===== config.mk =====
export PLATFORM = ihp-sg13g2
export DESIGN_NAME = tt_uart_rx
export DESIGN_NICKNAME = d
export VERILOG_FILES = /design/src/rtl/tt_uart_rx.sv
export SDC_FILE = /design/constraint.sdc
export NUM_CORES = 1
export LEC_CHECK = 0
export BUFFER_PORTS_ARGS = -buffer_cell sg13g2_buf_1
export CORE_ASPECT_RATIO = 1.5
export CORE_UTILIZATION = 35
export CTS_CLUSTER_DIAMETER = 40
export CTS_CLUSTER_SIZE = 7
export DETAILED_ROUTE_END_ITERATION = 12
export GPL_ROUTABILITY_DRIVEN = 1
export HOLD_SLACK_MARGIN = 0.12
export PLACE_DENSITY = 0.61
export SLEW_MARGIN = 20
export SYNTH_ARGS = -nofsm -noshare
export SYNTH_HDL_FRONTEND = slang
export SYNTH_SLANG_ARGS = --single-unit

===== constraint.sdc =====
create_clock -name clk -period 1.68 [get_ports clk]
set_clock_uncertainty 0.2 [all_clocks]
set_input_delay 0.084 -clock clk [delete_from_list [all_inputs] [get_ports clk]]
set_output_delay 0.084 -clock clk [all_outputs]
set_load 0.02 [all_outputs]

===== src/rtl/tt_uart_rx.sv =====
// ============================================================================
// Module      : tt_uart_rx
// Description : 8N1 UART receiver with input synchroniser, mid-bit sampling
//               and a valid/ready byte interface. Optional even parity bit
//               when UART_RX_PARITY_EN is defined.
// Revision    : 1.0 - initial release
// ============================================================================
`timescale 1ns/1ps
`default_nettype none

module tt_uart_rx #(
    parameter int CLKS_PER_BIT = 16,
    parameter int DATA_BITS    = 8,
    parameter int SYNC_STAGES  = 2
) (
    input  logic                 clk,
    input  logic                 rst,
    input  logic                 rx_in,
    output logic [DATA_BITS-1:0] rx_data,
    output logic                 rx_valid,
    input  logic                 rx_ready,
    output logic                 busy,
    output logic                 frame_err,
    output logic                 overrun,
    output logic                 parity_err
);

    localparam int CNT_W = $clog2(CLKS_PER_BIT);
    localparam int BIT_W = $clog2(DATA_BITS + 1);

    localparam logic [CNT_W-1:0] CNT_LAST = CNT_W'(CLKS_PER_BIT - 1);
    localparam logic [CNT_W-1:0] CNT_HALF = CNT_W'(CLKS_PER_BIT / 2 - 1);
    localparam logic [BIT_W-1:0] BIT_LAST = BIT_W'(DATA_BITS - 1);

    typedef enum logic [2:0] {
        S_IDLE   = 3'd0,
        S_START  = 3'd1,
        S_DATA   = 3'd2,
        S_PARITY = 3'd3,
        S_STOP   = 3'd4,
        S_BREAK  = 3'd5
    } state_t;

    state_t                 state_q, state_d;
    logic [SYNC_STAGES-1:0] sync_q;
    logic [CNT_W-1:0]       cnt_q, cnt_d;
    logic [BIT_W-1:0]       bit_q, bit_d;
    logic [DATA_BITS-1:0]   shift_q, shift_d;
    logic [DATA_BITS-1:0]   data_q, data_d;
    logic                   valid_q, valid_d;
    logic                   ferr_q, ferr_d;
    logic                   ovr_q, ovr_d;

    logic rxs;
    logic cnt_last;
    logic cnt_half;

    // Synchroniser presets to 1 so a reset never looks like a start bit.
    always_ff @(posedge clk) begin
        if (rst) begin
            sync_q <= '1;
        end else begin
            sync_q <= {sync_q[SYNC_STAGES-2:0], rx_in};
        end
    end

    assign rxs      = sync_q[SYNC_STAGES-1];
    assign cnt_last = (cnt_q == CNT_LAST);
    assign cnt_half = (cnt_q == CNT_HALF);

`ifdef UART_RX_PARITY_EN
    logic par_bad_q, par_bad_d;
    logic perr_q, perr_d;

    always_ff @(posedge clk) begin
        if (rst) begin
            par_bad_q <= 1'b0;
            perr_q    <= 1'b0;
        end else begin
            par_bad_q <= par_bad_d;
            perr_q    <= perr_d;
        end
    end

    assign parity_err = perr_q;
`else
    assign parity_err = 1'b0;
`endif

    always_ff @(posedge clk) begin
        if (rst) begin
            state_q <= S_IDLE;
            cnt_q   <= '0;
            bit_q   <= '0;
            shift_q <= '0;
            data_q  <= '0;
            valid_q <= 1'b0;
            ferr_q  <= 1'b0;
            ovr_q   <= 1'b0;
        end else begin
            state_q <= state_d;
            cnt_q   <= cnt_d;
            bit_q   <= bit_d;
            shift_q <= shift_d;
            data_q  <= data_d;
            valid_q <= valid_d;
            ferr_q  <= ferr_d;
            ovr_q   <= ovr_d;
        end
    end

    always_comb begin
        state_d = state_q;
        cnt_d   = cnt_q;
        bit_d   = bit_q;
        shift_d = shift_q;
        data_d  = data_q;
        valid_d = valid_q;
        ferr_d  = 1'b0;
        ovr_d   = 1'b0;
`ifdef UART_RX_PARITY_EN
        par_bad_d = par_bad_q;
        perr_d    = 1'b0;
`endif

        // A pending accept is applied first; a byte completing in the same
        // cycle may then overwrite the holding register.
        if (valid_q && rx_ready) begin
            valid_d = 1'b0;
        end

        case (state_q)
            S_IDLE: begin
                cnt_d = '0;
                bit_d = '0;
                if (!rxs) begin
                    state_d = S_START;
                end
            end

            S_START: begin
                cnt_d = cnt_q + 1'b1;
                if (cnt_half) begin
                    cnt_d   = '0;
                    state_d = rxs ? S_IDLE : S_DATA;
                end
            end

            S_DATA: begin
                cnt_d = cnt_last ? '0 : cnt_q + 1'b1;
                if (cnt_last) begin
                    shift_d = {rxs, shift_q[DATA_BITS-1:1]};
                    bit_d   = bit_q + 1'b1;
                    if (bit_q == BIT_LAST) begin
`ifdef UART_RX_PARITY_EN
                        state_d = S_PARITY;
`else
                        state_d = S_STOP;
`endif
                    end
                end
            end

`ifdef UART_RX_PARITY_EN
            S_PARITY: begin
                cnt_d = cnt_last ? '0 : cnt_q + 1'b1;
                if (cnt_last) begin
                    par_bad_d = rxs ^ (^shift_q);
                    state_d   = S_STOP;
                end
            end
`endif

            S_STOP: begin
                cnt_d = cnt_last ? '0 : cnt_q + 1'b1;
                if (cnt_last) begin
                    if (!rxs) begin
                        ferr_d  = 1'b1;
                        state_d = S_BREAK;
`ifdef UART_RX_PARITY_EN
                    end else if (par_bad_q) begin
                        perr_d  = 1'b1;
                        state_d = S_IDLE;
`endif
                    end else begin
                        state_d = S_IDLE;
                        if (valid_q && !rx_ready) begin
                            ovr_d = 1'b1;
                        end else begin
                            data_d  = shift_q;
                            valid_d = 1'b1;
                        end
                    end
                end
            end

            // A line held low after a framing error must not re-trigger.
            S_BREAK: begin
                cnt_d = '0;
                if (rxs) begin
                    state_d = S_IDLE;
                end
            end

            default: begin
                state_d = S_IDLE;
                cnt_d   = '0;
            end
        endcase
    end

    assign rx_data   = data_q;
    assign rx_valid  = valid_q;
    assign busy      = (state_q != S_IDLE);
    assign frame_err = ferr_q;
    assign overrun   = ovr_q;

endmodule

`default_nettype wire


==> metrics, run 1 <==
status=completed; number of global-route vias before repair=roughly 1200; post-synthesis average cell area=17.7 µm²; pin count of the biggest net entering global routing=9; number of max-cap violations=0; final clock period utilization by the worst path=~85%; Setup Buffers After CTS=0; post-layout total power=between 1 and 1.5 mW; TNS Setup=0 ns; sequential element share of the synthesized area=between 50% and 60%; number of iterations in the first detailed-routing pass=4; fraction of the core area covered by cells at the end of the flow=45.2%; buffer depth of the longest clock path=2; Hold Fails Final Rpt=0; total of endpoints with negative setup slack in the final report=0; count of pins over their slew limit=0; number of nets with antenna violations after routing=0; final period demand of the worst path=about 1.4 ns; synthesis-stage register bit count=32; Die Area=roughly 16000 µm²; Inserted Diodes=0; type of element capturing the critical path=flop; required time worst endpoint=about 1.6 ns; overall die height=~140 µm; worst hold slack=roughly 0.12 ns; number of tapcells=0; Final Routed Wirelength=4.11 mm; setup repair after global routing missed its margin=false; peak clock frequency supported by timing=approximately 700 MHz; # fillers=475; clock tree from TritonCTS=done; first-pass GRT wire length=6.84 mm; cell leakage power=about 270 nW; # IOs=17; via density per instance=between 4 and 5; clock net sink count=32; transition time at the pin with the least slew margin=0.325 ns; Critical Path Source Type=flop; insertion delay of the later-clocked pin in the worst-skew pair=about 0.22 ns; antenna violations before repair=0; number of nets in the final layout=about 230; average wire length per cell after detail routing=18.1 µm; number of buffers inserted during clock tree synthesis=9; pins over their fanout limit=0; overall global routing resource usage=~4.2%; total half-perimeter wirelength after legalization and detailed placement=3.14 mm; GRT overflow=0; number of buffers inserted by hold repair at cts=13; starting density of the core=a little over a third; worst min-delay path category=reg2reg; arrival time at the worst endpoint=1.33 ns; last weighted congestion value of the routability-driven placer=0.455; crit path kind=reg2reg; Synth Cell Area=about 2800 µm²; worst vdd ir=2.98 mV; synthesis-to-layout area growth=24.0%; area of the core=7620 µm²; power density cells=~420 nW/µm²; Mapped Cells=between 150 and 200; CP max FO=8; H-tree levels=3; DR vias=~1100; first-iteration detailed-routing DRC count=93; most frequent cells in the layout=sg13g2_dfrbpq_1, sg13g2_tiehi, sg13g2_buf_1; number of standard-cell rows in the floorplan=28; number of gates given a new drive strength after cts=0; CTS clk-pin slew, worst paths=0.04 ns; distinct cell type count of the synthesized netlist=28; final design instance area without fill=between 3000 and 4000 µm²; Placed Instance Area=roughly 3100 µm²; count of synthesis-stage warnings from yosys=1; clock root buffer master=sg13g2_buf_4; worst rel slew slack=about 87%; count of input and output buffers=15; width of the chip=around 110 µm; layout cell share with drive strength beyond 1=~4.8%; Remaining DRCs=0
==> path summary, 6_finish.rpt <==
check | startpoint | cells past startpoint | slack (ns) | to
max | state_q[2]$_SDFFE_PP0P_ | 6 | 0.24 | rx_data[7]$_SDFFE_PP0P_
max reg2reg | state_q[2]$_SDFFE_PP0P_ | 6 | 0.24 | rx_data[7]$_SDFFE_PP0P_
min reg2reg | shift_q[3]$_SDFFE_PP0P_ | 2 | 0.12 | shift_q[2]$_SDFFE_PP0P_
min | shift_q[3]$_SDFFE_PP0P_ | 2 | 0.12 | shift_q[2]$_SDFFE_PP0P_
==> cell families after synthesis <==
| kind of cell | synth area share (%) |
|---|---|
| simple gates | 23.2 |
| flops | 56.5 |
| compound gates | 7.58 |
| buf+inv | 3.59 |
| mux | 6.54 |
| xor+xnor | 2.09 |
| other cells | 0.523 |
==> per-stage QoR <==
stage          setup WS (ns)  instances
6_report               0.245        227
5_1_grt                0.138        227
4_1_cts                0.231        227
3_5_place_dp           0.241        205
3_3_place_gp           0.248        205
2_1_floorplan          0.458        188
==> registers in the layout, summed over array words and instances, names as in the netlist <==
name       cells
bit_q          4
cnt_q          4
frame_err      1
overrun        1
rx_data        8
rx_valid       1
shift_q        8
state_q        3
sync_q         2
==> cell type report <==
type                       count  area, µm²  share of cell area [%]
multi-input combinational    112       1090                    31.8
tie                           33        240                    6.96
timing repair buffer          38        394                    11.4
inverter                       3       16.3                   0.474
clock buffer                   9        131                    3.80
sequential                    32       1570                    45.5
==> per-layer routing <==
layer | track usage (%) | up-vias | wire length [µm]
Metal2 | 11.1 | 462 | 2510
Metal3 | 5.96 | 12 | 1560
Metal5 | 0 | - | 0
Metal1 | - | 658 | -
Metal4 | 0 | 0 | 44
==> critical path, cell delays in order (launching register included) <==
cell and delay, ns:
sg13g2_dfrbpq_1 0.25, sg13g2_nand2b_1 0.16, sg13g2_nor3_2 0.14, sg13g2_nand3_1 0.10, sg13g2_buf_1 0.19, sg13g2_mux2_1 0.17
sg13g2_nor2b_1 0.09
==> cells in the mapped netlist <==
library cell	n	share of area, %
sg13g2_buf_1	5	1.3
sg13g2_xor2_1	3	1.6
sg13g2_nand3_1	3	0.98
sg13g2_dfrbpq_1	32	56
sg13g2_a21o_1	2	0.92
sg13g2_nor3_1	7	2.3
sg13g2_buf_8	1	0.85
sg13g2_nand2_1	21	5.5
sg13g2_nor2b_1	11	3.6
sg13g2_buf_2	1	0.33
sg13g2_or2_1	2	0.65
sg13g2_nor3_2	1	0.59
sg13g2_and4_1	1	0.52
sg13g2_nand4_1	4	1.6
sg13g2_tielo	1	0.26
sg13g2_nand2b_1	5	1.6
sg13g2_a22oi_1	2	0.78
sg13g2_xnor2_1	1	0.52
sg13g2_mux2_1	10	6.5
sg13g2_o21ai_1	6	2.0
sg13g2_a21oi_1	12	3.9
sg13g2_nor2_1	17	4.4
sg13g2_and2_1	2	0.65
sg13g2_nand2_2	1	0.39
sg13g2_inv_1	3	0.59
sg13g2_nor4_1	1	0.39
sg13g2_buf_4	1	0.52
sg13g2_tiehi	1	0.26
==> power breakdown <==
part	internal (mW)	switching (mW)	total [mW]
Combinational	0.0150	0.0241	0.0391
Sequential	1.03	0.00380	1.03
Clock	0.195	0.167	0.362
Total	1.24	0.195	1.44
Note: power is estimated with default switching activity, not from simulation.
==> inputs of run 2 (changes only) <==
--- a/config.mk
+++ b/config.mk
@@ -15,3 +15,3 @@
 export HOLD_SLACK_MARGIN = 0.12
-export PLACE_DENSITY = 0.61
+export PLACE_DENSITY = 0.63
 export SLEW_MARGIN = 20
==> constraint.sdc (replaced) <==
create_clock -name clk -period 1.17 [get_ports clk]
set_clock_uncertainty 0.2 [all_clocks]
set_input_delay 0.234 -clock clk [delete_from_list [all_inputs] [get_ports clk]]
set_output_delay 0.234 -clock clk [all_outputs]
set_load 0.02 [all_outputs]
==> run 2 against run 1 <==
Net effect:
- the run now ends with setup timing unresolved
- die area is the same
- register-to-register slack got worse by 0.38 ns
- via count increased by 12%
- critical endpoint is now state_q[0]$_SDFFE_PP0P_
- cell area rose by 13%
- hold slack got worse by 0.040 ns
- global-route usage up 0.45 points
- first-iteration DRC count shrank 33%
- largest cell class unchanged
- total power is 52% higher
==> metrics, run 2 (synthesis gave the netlist of run 1 again) <==
most common library cell in the layout ignoring fill and taps=sg13g2_buf_1; clock tree from TritonCTS=done; pins over their fanout limit=0 (unchanged); number of max-cap violations=0 (unchanged); worst hold slack=0.0763 ns (-0.0402 ns); average wire length per cell after detail routing=18.1 µm (-0.18%); clock net sink count=32 (unchanged); first-iteration detailed-routing DRC count=62 (-33%); worst slack after detailed placement=-0.178 ns (-0.419 ns); count of pins over their slew limit=0 (unchanged); Routed Metal3 length=1.61 mm (+3.6%); total placed cells including tap cells=227 (+11%); number of nets with antenna violations after routing=0 (unchanged); synthesis-to-layout area growth=39.8%; GRT overflow=0 (unchanged); insertion delay of the later-clocked pin in the worst-skew pair=0.22 ns (about the same); Clk pwr share=28.6% (+3.4 points); setup repair after global routing missed its margin=true; overall die height=144 µm (unchanged); worst reg2reg setup slack=-0.14 ns (-0.38 ns); worst min-delay path category=in2reg; sequence of cells on the critical path=buf_8 -> and4_2 -> nand4_1 -> o21ai_1 -> nand2b_1 -> mux2_1; Inserted Diodes=0 (unchanged); width of the chip=108 µm (unchanged); number of standard-cell rows in the floorplan=28 (unchanged); status=finished, violations left; area of the core=7620 µm² (unchanged); filler-free cell count of the finished design=261 (+15%); worst vdd ir=3.00 mV (+0.60%); routed length on Metal2=3.03 mm (+21%); Final Routed Wirelength=4.72 mm (+15%); fraction of the core area covered by cells at the end of the flow=50.9% (+5.8 points); number of buffers inserted during clock tree synthesis=9 (unchanged); total Metal4 wirelength after detailed routing=74 µm (+68%); via density per instance=4.86 (-2.6%); number of tapcells=0 (unchanged); transition time at the pin with the least slew margin=0.179 ns (-0.145 ns); clock root buffer master=sg13g2_buf_4; power density cells=562 nW/µm² (+35%); pin count of the biggest net entering global routing=9 (unchanged); # IOs=17 (unchanged); number of global-route vias before repair=1235 (+5.2%); area of the multi-input gates=1150 µm² (+5.0%); worst rel slew slack=92.9% (+5.8 points); H-tree levels=3 (unchanged); cell leakage power=253 nW (-7.2%); antenna violations before repair=0 (unchanged); Critical Path Source Type=flop; first-pass GRT wire length=7.61 mm (+11%); final period demand of the worst path=1.31 ns (-0.128 ns); number of iterations in the first detailed-routing pass=4 (unchanged); CTS clk-pin slew, worst paths=0.04 ns (about the same); number of nets in the final layout=260 (+12%); switching power as a share of total power=14.8% (+1.2 points); internal power summed over all cells=1.86 mW (+50%); switching pwr=322 µW (+65%); combinational cell fraction of total power=3.2% (+0.5 points); type of element capturing the critical path=flop; total of endpoints with negative setup slack in the final report=24 (+24); last weighted congestion value of the routability-driven placer=0.448 (-1.4%); Remaining DRCs=0 (unchanged); Seq. cell area=1580 µm² (+0.81%); # fillers=451 (-5.1%); Placed Instance Area=3330 µm² (+7.4%); TNS Setup=-1.59 ns (-1.59 ns); CP max FO=4 (-4); sequential share of power=68.1% (-3.9 points); failing checks=setup timing; most frequent cells in the layout=sg13g2_buf_1, sg13g2_tiehi, sg13g2_dfrbpq_1; final design instance area without fill=3880 µm² (+13%); peak clock frequency supported by timing=765 MHz (+9.8%); least setup slack across all paths after layout=-0.137 ns (-0.382 ns); layout cell share with drive strength beyond 1=19.2% (+14 points); Hold Fails Final Rpt=0 (unchanged); starting density of the core=36.4% (unchanged); required time worst endpoint=1.08 ns (-0.50 ns); arrival time at the worst endpoint=1.21 ns (-0.12 ns); buffer depth of the longest clock path=2 (unchanged); DR vias=1268 (+12%); overall global routing resource usage=4.62% (+0.45 points); Die Area=15500 µm² (unchanged); CP max stage cell=sg13g2_dfrbpq_2; post-layout total power=2.18 mW (+52%); total half-perimeter wirelength after legalization and detailed placement=3.33 mm (+6.0%); final clock period utilization by the worst path=112% (+26 points); maximum single-stage delay on the critical path=0.20 ns (-0.05 ns); crit path kind=reg2reg; number of buffers inserted by hold repair at cts=11 (-2); count of input and output buffers=15 (unchanged)
run 2: cell count changes in the layout (fill, tap and decap cells not counted), sizes merged:
cell,previous run,this run
buf,34,71
dlygate4sd3,13,10
run 2: final timing paths:
kind | from | to | cells past startpoint
max reg2reg | cnt_q[1]$_SDFF_PP0_ | state_q[0]$_SDFFE_PP0P_ | 6
min | rx_ready | overrun$_SDFF_PP0_ | 4
min reg2reg | shift_q[4]$_SDFFE_PP0P_ | shift_q[4]$_SDFFE_PP0P_ | 2
max | cnt_q[1]$_SDFF_PP0_ | state_q[0]$_SDFFE_PP0P_ | 6
run 2: worst max-delay path: cells and delay by family, from the launching register on:
kind	cells	cell delay, ns
and+or+nand+nor	3	0.49
DFF	1	0.20
muxes	1	0.15
AOI/OAI and AO/OA	1	0.08
buffers and inverters	1	0.07
run 2: power groups by stage:
stage,Clock [mW],Sequential [mW],Combinational [mW]
after global routing,0.702,1.48,0.0791
final,0.624,1.49,0.0707
after CTS,0.640,1.48,0.0637
after detailed placement,0,1.50,0.0540
after floorplan,0,1.50,0.0389
after global placement,0,1.50,0.0537
run 2: per-layer routing:
| metal | up-vias | share of wire [%] | track usage [%] |
|---|---|---|---|
| Metal1 | 724 | - | - |
| Metal2 | 528 | 64 | 13.2 |
| Metal3 | 16 | 34 | 5.86 |
| Metal4 | 0 | 1.6 | 0 |
| Metal5 | - | 0 | 0 |
run 2: what timing repair did:
action / 4_1_cts / 5_1_grt
gates cloned: 0 / 0
gates resized for setup: 6 / 18
setup endpoints to repair: 24 / 30
pin swaps: 4 / 13
hold endpoints to repair: 12 / 2
setup buffers: 4 / 7
run 2: area by class of cell:
cell class,instances,share of cell area (%)
Clock buffer,16,4.68
Inverter,3,0.468
Multi-Input combinational cell,112,29.6
Sequential cell,32,40.7
Tie cell,33,6.17
Timing Repair Buffer,65,18.4
==> inputs of run 3 (changes only) <==
Settings changed: CORE_UTILIZATION 35 to 30, PLACE_DENSITY 0.63 to 0.57.
==> run 3 against run 2 <==
Net effect:
- the flow still finishes with violations (setup timing)
- sequential power hardly changed
- hold slack better by 0.00089 ns
- total power down 0.29%
- cell count up 2.3%
- critical path depth stayed put
- core utilization decreased by 5.4 points
- critical path type unchanged
- global-route usage down 0.12 points
- critical endpoint is now state_q[2]$_SDFFE_PP0P_
- first-iteration DRC count is 11% higher
- flip-flop and latch count stayed put
- cell area increased by 4.0%
- clock-buffer cell count unchanged
==> metrics, run 3 (synthesis gave the netlist of run 1 again) <==
count of pins over their slew limit=0 (unchanged); arrival time at the worst endpoint=1.20 ns (about the same); failing checks=setup timing; final clock period utilization by the worst path=111% (-0.89 points); clock net sink count=32 (unchanged); worst vdd ir=2.86 mV (-4.7%); clock root buffer master=sg13g2_buf_4; number of max-cap violations=0 (unchanged); power density cells=538 nW/µm² (-4.1%); peak clock frequency supported by timing=771 MHz (+0.80%); overall die height=153 µm (+6.1%); Final Routed Wirelength=5.01 mm (+6.3%); average wire length per cell after detail routing=18.8 µm (+3.9%); worst min-delay path category=in2reg; last weighted congestion value of the routability-driven placer=0.445 (-0.76%); area of the core=8870 µm² (+16%); number of buffers inserted by hold repair at cts=11 (unchanged); most frequent cells in the layout=sg13g2_buf_1, sg13g2_tiehi, sg13g2_dfrbpq_1; Die Area=17400 µm² (+12%); number of standard-cell rows in the floorplan=30 (+7.1%); filler-free cell count of the finished design=267 (+2.3%); # IOs=17 (unchanged); setup repair after global routing missed its margin=true; synthesis-to-layout area growth=45.4%; clock tree from TritonCTS=done; first-iteration detailed-routing DRC count=69 (+11%); insertion delay of the later-clocked pin in the worst-skew pair=0.22 ns (about the same); starting density of the core=31.3% (-5.1 points); crit path kind=reg2reg; most common library cell in the layout ignoring fill and taps=sg13g2_buf_1; number of iterations in the first detailed-routing pass=4 (unchanged); buffer depth of the longest clock path=2 (unchanged); type of element capturing the critical path=flop; final period demand of the worst path=1.30 ns (-0.0104 ns); pins over their fanout limit=0 (unchanged); fraction of the core area covered by cells at the end of the flow=45.5% (-5.4 points); final design instance area without fill=4040 µm² (+4.0%); via density per instance=4.83 (-0.55%); first-pass GRT wire length=8.16 mm (+7.3%); CTS clk-pin slew, worst paths=0.04 ns (about the same); cell leakage power=319 nW (+26%); worst rel slew slack=92.5% (-0.40 points); number of global-route vias before repair=1277 (+3.4%); pin count of the biggest net entering global routing=9 (unchanged); total placed cells including tap cells=230 (+1.3%); width of the chip=114 µm (+5.4%); required time worst endpoint=1.08 ns (about the same); Critical Path Source Type=flop; total of endpoints with negative setup slack in the final report=27 (+13%); Placed Instance Area=3310 µm² (-0.54%); Inserted Diodes=0 (unchanged); status=finished, violations left; Hold Fails Final Rpt=0 (unchanged); number of nets in the final layout=266 (+2.3%); overall global routing resource usage=4.50% (-0.12 points); Remaining DRCs=0 (unchanged); CP max FO=3 (-1); number of tapcells=0 (unchanged); number of nets with antenna violations after routing=0 (unchanged); post-layout total power=2.17 mW (-0.29%); DR vias=1290 (+1.7%); worst slack after detailed placement=-0.228 ns (-0.0503 ns); count of input and output buffers=15 (unchanged); number of buffers inserted during clock tree synthesis=9 (unchanged); total half-perimeter wirelength after legalization and detailed placement=3.50 mm (+5.0%); least setup slack across all paths after layout=-0.127 ns (+0.0104 ns); antenna violations before repair=0 (unchanged); H-tree levels=3 (unchanged); GRT overflow=0 (unchanged); transition time at the pin with the least slew margin=0.189 ns (+0.00992 ns); layout cell share with drive strength beyond 1=23.6% (+4.4 points)
[run 3: final cells by class]
class | count | area, µm²
Fill cell | 568 | 4840
Sequential cell | 32 | 1580
Multi-Input combinational cell | 112 | 1200
Timing Repair Buffer | 71 | 822
Tie cell | 33 | 240
Clock buffer | 16 | 181
Inverter | 3 | 18.1
[run 3: worst paths after layout]
kind                      startpoint                       to  slack, ns  cells after the start
max              cnt_q[3]$_SDFF_PP0_  state_q[2]$_SDFFE_PP0P_      -0.13                      6
min                         rx_ready       overrun$_SDFF_PP0_       0.08                      4
max reg2reg      cnt_q[3]$_SDFF_PP0_  state_q[2]$_SDFFE_PP0P_      -0.13                      6
min reg2reg  shift_q[0]$_SDFFE_PP0P_  shift_q[0]$_SDFFE_PP0P_       0.12                      2
[run 3: what timing repair did]
| item | CTS | global route |
|---|---|---|
| pin swaps | 12 | 11 |
| endpoints found under the setup margin | 24 | 30 |
| hold endpoints to repair | 11 | 2 |
| setup buffers | 8 | 5 |
| gates resized for setup | 33 | 16 |
[run 3: critical path, cell delays in order, from the launching register on]
cell and delay (ns):
sg13g2_dfrbpq_2 0.20, sg13g2_buf_8 0.07, sg13g2_and4_2 0.20, sg13g2_nand4_1 0.16, sg13g2_o21ai_1 0.08, sg13g2_nand2b_1 0.13
sg13g2_mux2_1 0.16
[run 3: where the power goes]
group	internal, mW	total, mW	switching [mW]
sequential	1.48	1.49	0.00565
combinational	0.0285	0.0703	0.0418
clock	0.348	0.618	0.270
[run 3: routing by layer]
metal   track usage, %  vias up  wire (µm)
Metal2            12.9      533       3260
Metal1               -      742          -
Metal4               0        0         97
Metal5               0        -          0
Metal3            5.79       15       1650
[run 3: per-stage QoR]
step,hold slack [ns],setup TNS (ns)
5_1_grt,0.0819,-3.41
3_5_place_dp,0.0721,-1.59
3_3_place_gp,0.0703,-1.41
6_report,0.0772,-1.40
2_1_floorplan,0.0641,-0.238
4_1_cts,0.124,-1.39
